**src/rtl/ysyx_24120013_defs.sv**
```systemverilog
// rtl/ysyx_24120013_defs.sv - shared sequencer state, IDU command and memory-class encodings
package ysyx_24120013_defs;

  typedef enum logic [2:0] {
    ST_IDLE   = 3'd0,
    ST_FETCH  = 3'd1,
    ST_DECODE = 3'd2,
    ST_EXEC   = 3'd3,
    ST_MEM    = 3'd4,
    ST_WB     = 3'd5,
    ST_HALT   = 3'd6,
    ST_ERR    = 3'd7
  } state_e;

  localparam logic [1:0] CMD_ILL = 2'b00;
  localparam logic [1:0] CMD_ALU = 2'b01;
  localparam logic [1:0] CMD_RSV = 2'b10;
  localparam logic [1:0] CMD_SYS = 2'b11;

  localparam logic [1:0] MEM_NONE  = 2'b00;
  localparam logic [1:0] MEM_LOAD  = 2'b01;
  localparam logic [1:0] MEM_STORE = 2'b10;
  localparam logic [1:0] MEM_ILL   = 2'b11;

  // States that wait on a bus handshake and are therefore watched by the watchdog.
  function automatic logic is_wait_state(input state_e s);
    return (s == ST_FETCH) || (s == ST_MEM);
  endfunction

endpackage

```
**src/rtl/ysyx_24120013_wdog.sv**
```systemverilog
// rtl/ysyx_24120013_wdog.sv - bus wait watchdog; expired on the last allowed wait cycle
module ysyx_24120013_wdog #(
  parameter int TIMEOUT_CYCLES = 255,
  parameter int TO_WIDTH       = 8
) (
  input  logic clk,
  input  logic rst_n,
  input  logic i_clear,
  input  logic i_enable,
  output logic o_expired
);

  localparam logic [TO_WIDTH-1:0] LIMIT = TO_WIDTH'(TIMEOUT_CYCLES - 1);

  logic [TO_WIDTH-1:0] r_count;

  always_ff @(posedge clk or negedge rst_n) begin
    if (!rst_n) begin
      r_count <= '0;
    end else if (i_clear) begin
      r_count <= '0;
    end else if (i_enable) begin
      r_count <= r_count + 1'b1;
    end
  end

  assign o_expired = i_enable && (r_count == LIMIT);

endmodule

```
**src/rtl/ysyx_24120013_core_ctrl.sv**
```systemverilog
// rtl/ysyx_24120013_core_ctrl.sv - multi-cycle IFU/IDU/EXU/LSU/WBU sequencer
// Optional perf counters: YSYX_24120013_CTRL_PERF_EN
module ysyx_24120013_core_ctrl
  import ysyx_24120013_defs::*;
#(
  parameter int TIMEOUT_CYCLES = 255,
  parameter int TO_WIDTH       = 8
`ifdef YSYX_24120013_CTRL_PERF_EN
  ,parameter int PERF_WIDTH    = 32
`endif
) (
  input  logic       clk,
  input  logic       rst,
  input  logic       start,
  output logic       ifu_req,
  input  logic       ifu_rvalid,
  output logic       inst_we,
  input  logic [1:0] idu_command,
  input  logic [1:0] idu_mem,
  output logic       lsu_req,
  input  logic       lsu_rvalid,
  output logic       rf_we,
  output logic       pc_we,
  output logic       halt,
  output logic       err,
  output logic [2:0] state_o
`ifdef YSYX_24120013_CTRL_PERF_EN
  ,output logic [PERF_WIDTH-1:0] cycle_cnt,
  output logic [PERF_WIDTH-1:0] instret_cnt
`endif
);

  state_e r_state;
  state_e w_next;
  logic   w_rvalid;
  logic   w_wd_en;
  logic   w_wd_clear;
  logic   w_wd_expired;

  always_ff @(posedge clk or negedge rst) begin
    if (!rst) begin
      r_state <= ST_IDLE;
    end else begin
      r_state <= w_next;
    end
  end

  assign w_rvalid   = (r_state == ST_MEM) ? lsu_rvalid : ifu_rvalid;
  assign w_wd_en    = is_wait_state(r_state) && !w_rvalid;
  assign w_wd_clear = (w_next != r_state);

  ysyx_24120013_wdog #(
    .TIMEOUT_CYCLES(TIMEOUT_CYCLES),
    .TO_WIDTH      (TO_WIDTH)
  ) u_wdog (
    .clk      (clk),
    .rst_n    (rst),
    .i_clear  (w_wd_clear),
    .i_enable (w_wd_en),
    .o_expired(w_wd_expired)
  );

  always_comb begin
    w_next  = r_state;
    ifu_req = 1'b0;
    inst_we = 1'b0;
    lsu_req = 1'b0;
    rf_we   = 1'b0;
    pc_we   = 1'b0;
    halt    = 1'b0;
    err     = 1'b0;
    case (r_state)
      ST_IDLE: begin
        if (start) w_next = ST_FETCH;
      end
      ST_FETCH: begin
        ifu_req = 1'b1;
        if (ifu_rvalid) begin
          inst_we = 1'b1;
          w_next  = ST_DECODE;
        end else if (w_wd_expired) begin
          w_next = ST_ERR;
        end
      end
      ST_DECODE: begin
        case (idu_command)
          CMD_ILL: w_next = ST_ERR;
          CMD_SYS: w_next = ST_HALT;
          default: w_next = ST_EXEC;
        endcase
      end
      ST_EXEC: begin
        case (idu_mem)
          MEM_NONE:            w_next = ST_WB;
          MEM_LOAD, MEM_STORE: w_next = ST_MEM;
          default:             w_next = ST_ERR;
        endcase
      end
      ST_MEM: begin
        lsu_req = 1'b1;
        if (lsu_rvalid) begin
          w_next = ST_WB;
        end else if (w_wd_expired) begin
          w_next = ST_ERR;
        end
      end
      ST_WB: begin
        pc_we  = 1'b1;
        rf_we  = (idu_mem != MEM_STORE);
        w_next = ST_FETCH;
      end
      ST_HALT: begin
        halt = 1'b1;
      end
      ST_ERR: begin
        halt = 1'b1;
        err  = 1'b1;
      end
      default: w_next = ST_IDLE;
    endcase
  end

  assign state_o = r_state;

`ifdef YSYX_24120013_CTRL_PERF_EN
  logic [PERF_WIDTH-1:0] r_cycle_cnt;
  logic [PERF_WIDTH-1:0] r_instret_cnt;
  logic                  w_busy;
  logic                  w_retire;

  assign w_busy   = (r_state != ST_IDLE) && (r_state != ST_HALT) && (r_state != ST_ERR);
  // ebreak retires on its way into HALT even though it never reaches WB.
  assign w_retire = (r_state == ST_WB) || ((r_state == ST_DECODE) && (w_next == ST_HALT));

  always_ff @(posedge clk or negedge rst) begin
    if (!rst) begin
      r_cycle_cnt   <= '0;
      r_instret_cnt <= '0;
    end else begin
      if (w_busy)   r_cycle_cnt   <= r_cycle_cnt + 1'b1;
      if (w_retire) r_instret_cnt <= r_instret_cnt + 1'b1;
    end
  end

  assign cycle_cnt   = r_cycle_cnt;
  assign instret_cnt = r_instret_cnt;
`endif

endmodule

```
**config.mk**
```make
export PLATFORM = ihp-sg13g2
export DESIGN_NAME = ysyx_24120013_core_ctrl
export DESIGN_NICKNAME = d
export VERILOG_FILES = /design/src/rtl/ysyx_24120013_defs.sv /design/src/rtl/ysyx_24120013_wdog.sv /design/src/rtl/ysyx_24120013_core_ctrl.sv
export SDC_FILE = /design/constraint.sdc
export NUM_CORES = 1
export LEC_CHECK = 0
export BUFFER_PORTS_ARGS = -buffer_cell sg13g2_buf_2
export CORE_AREA = 25 25 88 91
export DETAILED_ROUTE_END_ITERATION = 16
export DIE_AREA = 0 0 113 116
export RECOVER_POWER = 25
export SLEW_MARGIN = 10
export SYNTH_ARGS = -nofsm -noshare
export SYNTH_HDL_FRONTEND = slang
export SYNTH_SLANG_ARGS = --single-unit
```
**constraint.sdc**
```tcl
create_clock -name clk -period 2 [get_ports clk]
set_input_delay 0.5 -clock clk [delete_from_list [all_inputs] [get_ports clk]]
set_output_delay 0.5 -clock clk [all_outputs]
set_load 0.01 [all_outputs]
```
-- Yosys cells after proc, flatten, opt, wreduce, memory -nomap -nowiden
Index checks and enable logic that the tools add are counted.
- word-level logic and storage cells: 44
- register bits after elaboration: 11
- output and inout bits: 10
- input bits: 9
- reduce and logical (&&, ||, !) cells: 10
- $add $sub $neg: 1
- equality and inequality tests: 13
- mux-type cells: 18
- operators by type and width (operator ; count):
    $pmux 3 s6 ; 1
    $mux 8 ; 2
    $eq 3x3->1 const B ; 4
    $mux 3 ; 4
    $mux 1 ; 9
    $add 8x1->8 const B ; 1
    $eq 8x8->1 const B ; 1
    $eq 3x2->1 const B ; 2
    $pmux 3 s2 ; 1
    $eq 2x2->1 const B ; 2
    $logic_not 2->1 ; 2
    $pmux 2 s2 ; 1
    $reduce_or 2->1 ; 2
    $eq 3x1->1 const B ; 1
    $logic_not 3->1 ; 1
    $ne 3x3->1 ; 1
    $eq 2x1->1 const B ; 1
    $logic_and 1x1->1 ; 2
    $ne 2x2->1 const B ; 1
    $reduce_bool 2->1 ; 1
    $logic_not 1->1 ; 1
    $logic_or 1x1->1 ; 1

-- Longest topological paths before layout
Gate-level depths: netlist (run 1).
- depth after elaboration: 10
- depth in mapped cells: 7
- mapped depth without buffers: 5

-- Modules after synthesis
A second synthesis (run 1) with hierarchy kept.
- cells, all modules: 85
- area total of the unflattened synthesis: 1306.3 µm²
- by module, submodules not included (module ; instances ; area an instance (µm²) ; seq. area each (µm²) ; cells each):
    ysyx_24120013_wdog ; 1 ; 694.9 ; 391.9 ; 38
    ysyx_24120013_core_ctrl ; 1 ; 611.4 ; 147.0 ; 47

-- Worst setup path after synthesis (run 1)
OpenSTA, ideal clock, no wires.
- kind: reg2out
- start: register r_state[0] (netlist: state_o[0])
- end: output port inst_we
- path buffers: 1
- required time: 1.500 ns
- cell stages (with the launch flop): 5
- arrival time: 0.718 ns
- setup slack: 0.782 ns
- cell sequence: dfrbpq_1 -> buf_1 -> nand2b_1 -> nor2_1 -> and2_1
- word-level cells in the longest chain between the ends: 2
- RTL lines (element ; RTL line ; text):
    start, declared ; ysyx_24120013_core_ctrl.sv:33 ; state_e r_state;
    start signal, assigned ; ysyx_24120013_core_ctrl.sv:44 ; r_state <= w_next;
    $eq 3x1->1 ; ysyx_24120013_core_ctrl.sv:72 ; case (r_state)
    $mux 1 ; ysyx_24120013_core_ctrl.sv:72 ;
    end, declared ; ysyx_24120013_core_ctrl.sv:17 ; output logic inst_we,
Every way passes these cells.

-- Worst setup path in the final report (run 1)
Ends and elaborated chain as after synthesis.

==> impl_results.md, run 1 <==
- Outcome: finished, final reports clean
- R2r setup slk: 0.69 ns
- Psw: 258 uW
- Sequential share of power: 48.4%
- WS Path Type: flip-flop to output port
- Post-CTS setup buffer count: 0
- Clk root buf: buf_2
- Number of port buffers: 18
- Clock skew: 0.00373 ns
- Share of cells above drive strength 1: 20.0%
- Critical Path Sink Type: output port
- Die height: 116 um
- Setup_tns: 0 ns
- Clock sinks: 11
- Leakage power: 0.160 uW
- Hold EP: u_wdog.r_count[6]
- Compound-gate portion of the synthesized area: 6.85%
- Flops & latches, synth: 11
- RSZ-0062 raised after global routing: false
- Largest cells by area after synthesis: dfrbpq_1 (42%), xnor2_1 (10%), nor2_1 (9.0%)
- CTS tree: done
- Hold Path Stages: 2
- Crit-path max FO: 6
- Crit path arrival time: 0.87 ns
- Crit Reg-Reg Endpoint: u_wdog.r_count[5]
- Grt ovf: 0
- Largest net degree at the start of global routing: 9
- Die ar.: 13,100 um^2
- Post-DP HPWL: 2020 um
- Pwr dens: 529 nW/um^2
- Layout Nets: 120
- Vias: 629
- Cell area after layout: 1470 um^2
- Vias per inst: 5.72
- Routability cong.: 0.565
- Yosys warning count: 1
- DRC: 0
- Post-synthesis mux area share: 1.40%
- Clock buffer depth: 2
- Vias in the first global route: 667
- R2R cell count: 5
- Yosys top cell by area: dfrbpq_1
- Nature of the critical path startpoint: flip-flop
- Clk slew on worst S/H paths: 0.06 ns
- Fmax: 731 MHz
- Total CTS buffers: 3
- Worst slew pin tran: 0.383 ns
- Inserted Diodes: 0
- Final setup vio count: 0
- Max-fanout violation count: 0
- Register area share after synthesis: 41.5%
- Pint: 521 uW
- CP required: 1.50 ns
- Hold Vio Cnt, Final: 0
- Top-area cell type share of the netlist area: 41.5%
- Max-cap violations: 0
- Post-synthesis cell area: 1300 um^2
- Tapcell Cnt: 0
- Total track usage: 2.62%
- # fillers: 276
- Clock network power share: 9.4%
- First-pass GRT wire length: 3920 um
- Wirelength, routed: 2390 um
- Combinational power share: 42.2%
- PostCTS Resize Cnt: 0
- Core ar.: 4010 um^2
- ANT nets after route: 0
- Distinct cells, synth: 24
- Placed Instance Area: 1440 um^2
- Max Slew Vio Count: 0
- Simple-gate portion of the synthesized area: 34.1%
- Crit share post-route: 68.4%
- Synthesized instance count: 87
- Net count after synthesis: 96
- Worst vdd ir: 6.63 mV
- Post-synth top flop: dfrbpq_1
- Syn avg cell area: 14.9 um^2
- Number of detailed-route iterations in the first pass: 3
- Die outline width: 113 um
- XOR/XNOR share of the synthesized area: 10.1%
- Hold-fix buffers, CTS: 0
- Initial antenna violation count: 0
- Largest family of logic cells by synthesized area: simple AND/OR/NAND/NOR gates
- Switching share of power: 33.1%
- Rel. slew slack: 84.7%
- Most numerous cell in the Yosys netlist: nor2_1
- Reg2reg start: u_wdog.r_count[1]
- Most frequent cells after synthesis: nor2_1 (16), dfrbpq_1 (11), xnor2_1 (9)
- Min Clock Period, post-route: 1.37 ns
- Worst-Skew Late Latency: 0.16 ns
- Worst Hold Launch: u_wdog.r_count[6]
- Initial Util: 32.4%
- Initial DRC count: 34
- CTS H-tree lvls: 1
- Syn-to-layout area delta: 13.6%
- Ports: 19
- Num rows: 17
- Worst Hold Class: flip-flop to flip-flop
- WL per Instance: 21.7 um
## state kept, by name, indices dropped and copies added (netlist names)
name            cells
state_o             3
u_wdog.r_count      8
## per-stage QoR
step / setup WS [ns] / util, % / total power, uW / std cells / hold WS [ns]
floorplan: 0.782 / - / 628 / 87 / 0.298
global placement: 0.634 / 36.0 / 714 / 106 / 0.311
detailed placement: 0.616 / 36.0 / 718 / 106 / 0.314
CTS: 0.622 / 36.8 / 791 / 110 / 0.336
global route: 0.538 / 36.7 / 837 / 110 / 0.349
finish: 0.631 / 36.7 / 780 / 110 / 0.327
## area by class of cell
class	instances	area [um^2]	share of cell area, %
clock buffer	3	27.2	1.85
inverter	3	16.3	1.11
clock inverter	1	5.44	0.369
multi-input combinational	68	680	46.2
sequential	11	539	36.6
timing repair buffer	24	205	13.9
## worst max-delay path: stages, from the launching register on
cell and delay, ns:
dfrbpq_1 0.21, buf_1 0.14, nand2b_1 0.09, nor2_1 0.09, and2_1 0.10, buf_2 0.08
## layout by cell type (no fill, tap or decap)
| cell | netlist | layout |
|---|---|---|
| nand2b_1 | 4 | 4 |
| nor2b_1 | 3 | 3 |
| a221oi_1 | 1 | 1 |
| nand3b_1 | 1 | 1 |
| nand2_1 | 2 | 2 |
| nor2_1 | 16 | 16 |
| nand3_1 | 8 | 8 |
| a22oi_1 | 1 | 1 |
| xnor2_1 | 9 | 9 |
| inv_1 | 3 | 4 |
| or4_2 | 1 | 1 |
| nor4_1 | 2 | 2 |
| and3_1 | 1 | 1 |
| o21ai_1 | 6 | 6 |
| buf_1 | 2 | 7 |
| mux2_1 | 1 | 1 |
| dfrbpq_1 | 11 | 11 |
| nor3_1 | 5 | 5 |
| a21oi_1 | 1 | 1 |
| nor4_2 | 1 | 1 |
| buf_2 | 1 | 20 |
| and2_1 | 5 | 5 |
## worst max-delay path by stage
stage	start	end	slack (ns)
finish	state_o[0]	inst_we	0.63
global route	u_wdog.r_count[1]	u_wdog.r_count[7]	0.54
CTS	state_o[0]	inst_we	0.62
global placement	ifu_rvalid	u_wdog.r_count[7]	0.63
detailed placement	ifu_rvalid	u_wdog.r_count[7]	0.62
floorplan	state_o[0]	inst_we	0.78
## layer usage
| metal | routed length, um | vias to the layer above | GRT usage [%] |
|---|---|---|---|
| Metal1 | - | 346 | - |
| Metal2 | 1120 | 281 | 5.56 |
| Metal3 | 1260 | 2 | 4.96 |
| Metal4 | 0 | 0 | 0 |
| Metal5 | 0 | - | 0 |
## power groups by stage
stage / Sequential [uW] / Clock (uW) / Combinational [uW]
finish: 377 / 73.5 / 329
global route: 380 / 83.6 / 373
CTS: 377 / 76.8 / 338
detailed placement: 383 / 0 / 335
global placement: 382 / 0 / 332
floorplan: 380 / 0 / 248
## cells by family (layout without fill, tap and decap cells)
family                    Yosys count  in the layout
AOI/OAI and AO/OA                   9              9
xor gates and xnor gates            9              9
buffers and inverters               8             31
DFF                                11             11
muxes                               1              1
and+or+nand+nor                    49             49
(Power assumes the default switching activity.)
==> inputs of run 2 (changes only) <==
- clock period: 2 -> 1.17 ns (I/O delays scaled with it)
==> run 2 against run 1 <==
Effect of this change:
- sequential cell count unchanged
- worst hold slack gained 0.0049 ns
- utilization is 2.9 points higher
- sequential share of layout area down 2.4 points
- critical endpoint is now rf_we
==> impl_results.md, run 2 (synthesis gave the netlist of run 1 again) <==
- Nature of the critical path startpoint: flip-flop
- Delay-heaviest family, CP: simple AND/OR/NAND/NOR gates
- CP required: 0.88 ns
- Clk root buf: buf_2
- # fillers: 267
- Ports: 19
- Placed cells: 110
- Switching share of power: 32.0%
- Clock sinks: 11
- Psw: 474 uW
- Filler-free cell count of the finished design: 120
- Pwr dens: 930 nW/um^2
- Hold-fix buffers, CTS: 0
- Max-fanout violation count: 0
- Multi-input logic area: 684 um^2
- Leakage power: 0.156 uW
- Tapcell Cnt: 0
- Routability cong.: 0.559
- Largest Register: u_wdog.r_count
- Clock skew: 0.00619 ns
- Number of port buffers: 18
- Pint: 1010 uW
- Combinational power share: 45.4%
- Fmax: 913 MHz
- Grt ovf: 0
- Max-cap violations: 0
- Outcome: finished, final reports clean
- Rel. slew slack: 89.7%
- Vias in the first global route: 654
- Total track usage: 2.61%
- Worst slew pin tran: 0.257 ns
- Final WS setup: 0.0743 ns
- WL per Instance: 21.5 um
- WS Path Type: flip-flop to output port
- Initial DRC count: 24
- Crit-path max FO: 8
- Crit path arrival time: 0.80 ns
- Critical Path Sink Type: output port
- Die outline width: 113 um
- Crit share post-route: 93.7%
- Num rows: 17
- Placed Instance Area: 1490 um^2
- Clock network power share: 8.8%
- Wirelength, routed: 2580 um
- Crit-path slowest cell: dfrbpq_2
- CTS H-tree lvls: 1
- Min Clock Period, post-route: 1.10 ns
- Post-DP HPWL: 2000 um
- Initial antenna violation count: 0
- Core ar.: 4010 um^2
- First-pass GRT wire length: 3800 um
- Clock buffer depth: 2
- Most frequent cells in the layout: buf_2 (22), nor2_1 (16), buf_1 (13)
- Final setup vio count: 0
- Layout Nets: 130
- Clk slew on worst S/H paths: 0.06 ns
- Die height: 116 um
- Setup_tns: 0 ns
- Worst Hold Class: flip-flop to flip-flop
- Post-Place Worst Slack: 0.00706 ns
- Largest net degree at the start of global routing: 9
- Worst-Skew Late Latency: 0.16 ns
- Commonest non-fill, non-tap cell in the layout: buf_2
- ANT nets after route: 0
- Inserted Diodes: 0
- Reg2reg start: state_o[0]
- Worst Hold Launch: u_wdog.r_count[3]
- Worst path max stage delay: 0.23 ns
- Sequential share of power: 45.7%
- Hold Vio Cnt, Final: 0
- Vias: 685
- Storage cell area: 544 um^2
- Die ar.: 13,100 um^2
- Total CTS buffers: 3
- Vias per inst: 5.71
- Share of cells above drive strength 1: 25.0%
- Critical path buffer and inverter count: 1
- Initial Util: 32.4%
- Critical Path Start: state_o[2]
- Cell area after layout: 1590 um^2
- Cell mode on critical path: and2_1
- Largest register FFs: 8
- Worst vdd ir: 6.42 mV
- Max Slew Vio Count: 0
- CTS tree: done
- Syn-to-layout area delta: 22.7%
- DRC: 0
- Number of detailed-route iterations in the first pass: 4
- Worst path cell trace: nor2b_2 -> and2_1 -> and2_1 -> buf_2
## run 2: area by class of cell
class                           instances  area share (%)
Clock inverter                          1           0.342
Multi-Input combinational cell         68            43.0
Timing Repair Buffer                   34            19.7
Inverter                                3            1.03
Clock buffer                            3            1.71
Sequential cell                        11            34.2
## run 2: final timing paths
check,endpoint,slack [ns],depth (start not counted)
max,rf_we,0.07,4
min,u_wdog.r_count[3],0.33,2
max reg2reg,u_wdog.r_count[5],0.09,6
min reg2reg,u_wdog.r_count[3],0.33,2
max in group asynchronous,u_wdog.r_count[2],0.51,2
min in group asynchronous,state_o[0],0.41,1
## run 2: worst min-delay path: stages (launching register included)
cell and delay, ns:
dfrbpq_1 0.20, xnor2_1 0.08, nor2_1 0.03
## run 2: metrics by stage
| stage | utilization, % | hold slack, ns | total power [uW] |
|---|---|---|---|
| 5_1_grt | 39.7 | 0.367 | 1580 |
| 2_1_floorplan | - | 0.298 | 1070 |
| 6_report | 39.7 | 0.332 | 1480 |
| 3_3_place_gp | 37.1 | 0.315 | 1250 |
| 3_5_place_dp | 37.1 | 0.318 | 1260 |
| 4_1_cts | 38.6 | 0.337 | 1460 |
## run 2: routing by layer
layer	GRT usage [%]	up-vias	part of all wire (%)	routed length, um
Metal1	-	369	-	-
Metal2	5.13	314	46	1180
Metal3	5.24	2	54	1390
Metal4	0	0	0.23	6
Metal5	0	-	0	0
## run 2: repair_timing
action | in CTS | in global routing
setup endpoints to repair | 7 | 11
setup buffers | 1 | 5
cloned | 0 | 0
pin swaps | 1 | 2
resized for setup | 1 | 4
## run 2: power by group through the flow
stage	registers [uW]	logic [uW]	clock network, uW
finish	677	672	131
global route	686	741	151
CTS	669	652	136
detailed placement	675	581	0
global placement	675	576	0
floorplan	650	424	0
==> inputs of run 3 (changes only) <==
- MAX_ROUTING_LAYER: default -> Metal4
- PLACE_DENSITY_LB_ADDON: default -> 0.3
==> run 3 against run 2 <==
Effect of this change:
- cell count is 1.7% lower
- maximum frequency hardly changed
- die area stayed put
- via count is 1.6% higher
- sequential power is 2% lower
- combinational power is 2% lower
- clock-buffer cell count stayed put
- critical endpoint is now inst_we
==> impl_results.md, run 3 (synthesis gave the netlist of run 1 again) <==
- Outcome: finished, final reports clean
- Number of detailed-route iterations in the first pass: 2
- Number of port buffers: 18
- Syn-to-layout area delta: 21.3%
- First-pass GRT wire length: 4270 um
- Pwr dens: 919 nW/um^2
- Max-fanout violation count: 0
- Die height: 116 um
- Initial Util: 32.4%
- Worst slew pin tran: 0.194 ns
- CP required: 0.88 ns
- Largest net degree at the start of global routing: 9
- Vias per inst: 5.90
- Nature of the critical path startpoint: flip-flop
- Vias in the first global route: 758
- Largest Register: u_wdog.r_count
- Final setup vio count: 0
- Clock skew: 0.00106 ns
- Layout Nets: 128
- Rel. slew slack: 92.3%
- Fmax: 913 MHz
- Min Clock Period, post-route: 1.10 ns
- Setup_tns: 0 ns
- Core ar.: 4010 um^2
- Num rows: 17
- Routability cong.: 0.687
- Wirelength, routed: 2530 um
- Share of cells above drive strength 1: 27.1%
- Worst-Skew Late Latency: 0.16 ns
- Worst vdd ir: 6.54 mV
- Worst Hold Class: flip-flop to flip-flop
- Clock sinks: 11
- R2r setup slk: 0.12 ns
- Post-DP HPWL: 2080 um
- Leakage power: 0.156 uW
- CTS H-tree lvls: 1
- Clk root buf: buf_2
- Crit share post-route: 93.6%
- Filler-free cell count of the finished design: 118
- Max Slew Vio Count: 0
- Initial antenna violation count: 0
- Largest register FFs: 8
- Clk slew on worst S/H paths: 0.06 ns
- Hold-fix buffers, CTS: 0
- Vias: 696
- Initial DRC count: 39
- WS Path Type: flip-flop to output port
- CTS tree: done
- RSZ-0062 raised after global routing: false
- Crit-path max FO: 5
- ANT nets after route: 0
- Most frequent cells in the layout: buf_2 (23), nor2_1 (15), buf_1 (10)
- Cell area after layout: 1570 um^2
- Placed Instance Area: 1510 um^2
- Total power draw: 1450 uW
- Total track usage: 3.90%
- Core Util, Final: 39.2%
- Total CTS buffers: 3
- Grt ovf: 0
- Die ar.: 13,100 um^2
- Critical Path Sink Type: output port
- WL per Instance: 21.5 um
- Die outline width: 113 um
- Crit path arrival time: 0.80 ns
- Placed cells: 114
- DRC: 0
- Post-CTS setup buffer count: 0
- Tapcell Cnt: 0
- Commonest non-fill, non-tap cell in the layout: buf_2
- Max-cap violations: 0
- Hold Vio Cnt, Final: 0
- Ports: 19
- Clock buffer depth: 2
- Inserted Diodes: 0
run 3: cell types whose count changed in the layout (fill, tap and decap cells not counted):
cell / change
buf_8: -1
nor2_1: -1
nor2_2: +1
buf_2: +1
buf_1: -3
buf_4: +1
run 3: worst paths after layout:
check	endpoint	cells after the start	from
max	inst_we	5	state_o[2]
min	u_wdog.r_count[7]	2	u_wdog.r_count[7]
max reg2reg	u_wdog.r_count[5]	6	u_wdog.r_count[5]
min reg2reg	u_wdog.r_count[7]	2	u_wdog.r_count[7]
max in group asynchronous	u_wdog.r_count[0]	2	rst
min in group asynchronous	state_o[2]	1	rst
run 3: critical path: stages, from the launching register on:
cell and delay [ns]:
dfrbpq_2 0.21, buf_8 0.08, nand2b_1 0.10, nor2_2 0.06
and2_1 0.10, buf_2 0.08
run 3: area by class of cell:
| class | count | area [um^2] |
|---|---|---|
| repair buffers | 32 | 292 |
| inverters | 3 | 16.3 |
| fillers | 271 | 2440 |
| multi-input cells | 68 | 688 |
| flip-flops and latches | 11 | 544 |
| clock inverters | 1 | 5.44 |
| clock buffers | 3 | 27.2 |
run 3: per-layer routing:
layer	routed length (um)	global-route usage, %	vias to the layer above
Metal5	0	-	-
Metal4	7	0	0
Metal3	1350	5.21	2
Metal2	1180	6.15	331
Metal1	-	-	363
run 3: where the power goes:
group          total (uW)  switching (uW)  internal, uW
clock network         128            74.0          53.7
registers             662            54.8           608
logic                 656             338           318
run 3: through the flow:
stage                     hold WS, ns  setup slack, ns
after CTS                       0.339          0.00324
after global placement          0.312           0.0837
after floorplan                 0.298            0.129
after global routing            0.359          0.00205
after detailed placement        0.317           0.0885
final                           0.334           0.0748
run 3: timing repair:
action / CTS / global route
endpoints found under the hold margin: 0 / 0
resized for setup: 0 / 8
endpoints found under the setup margin: 0 / 4
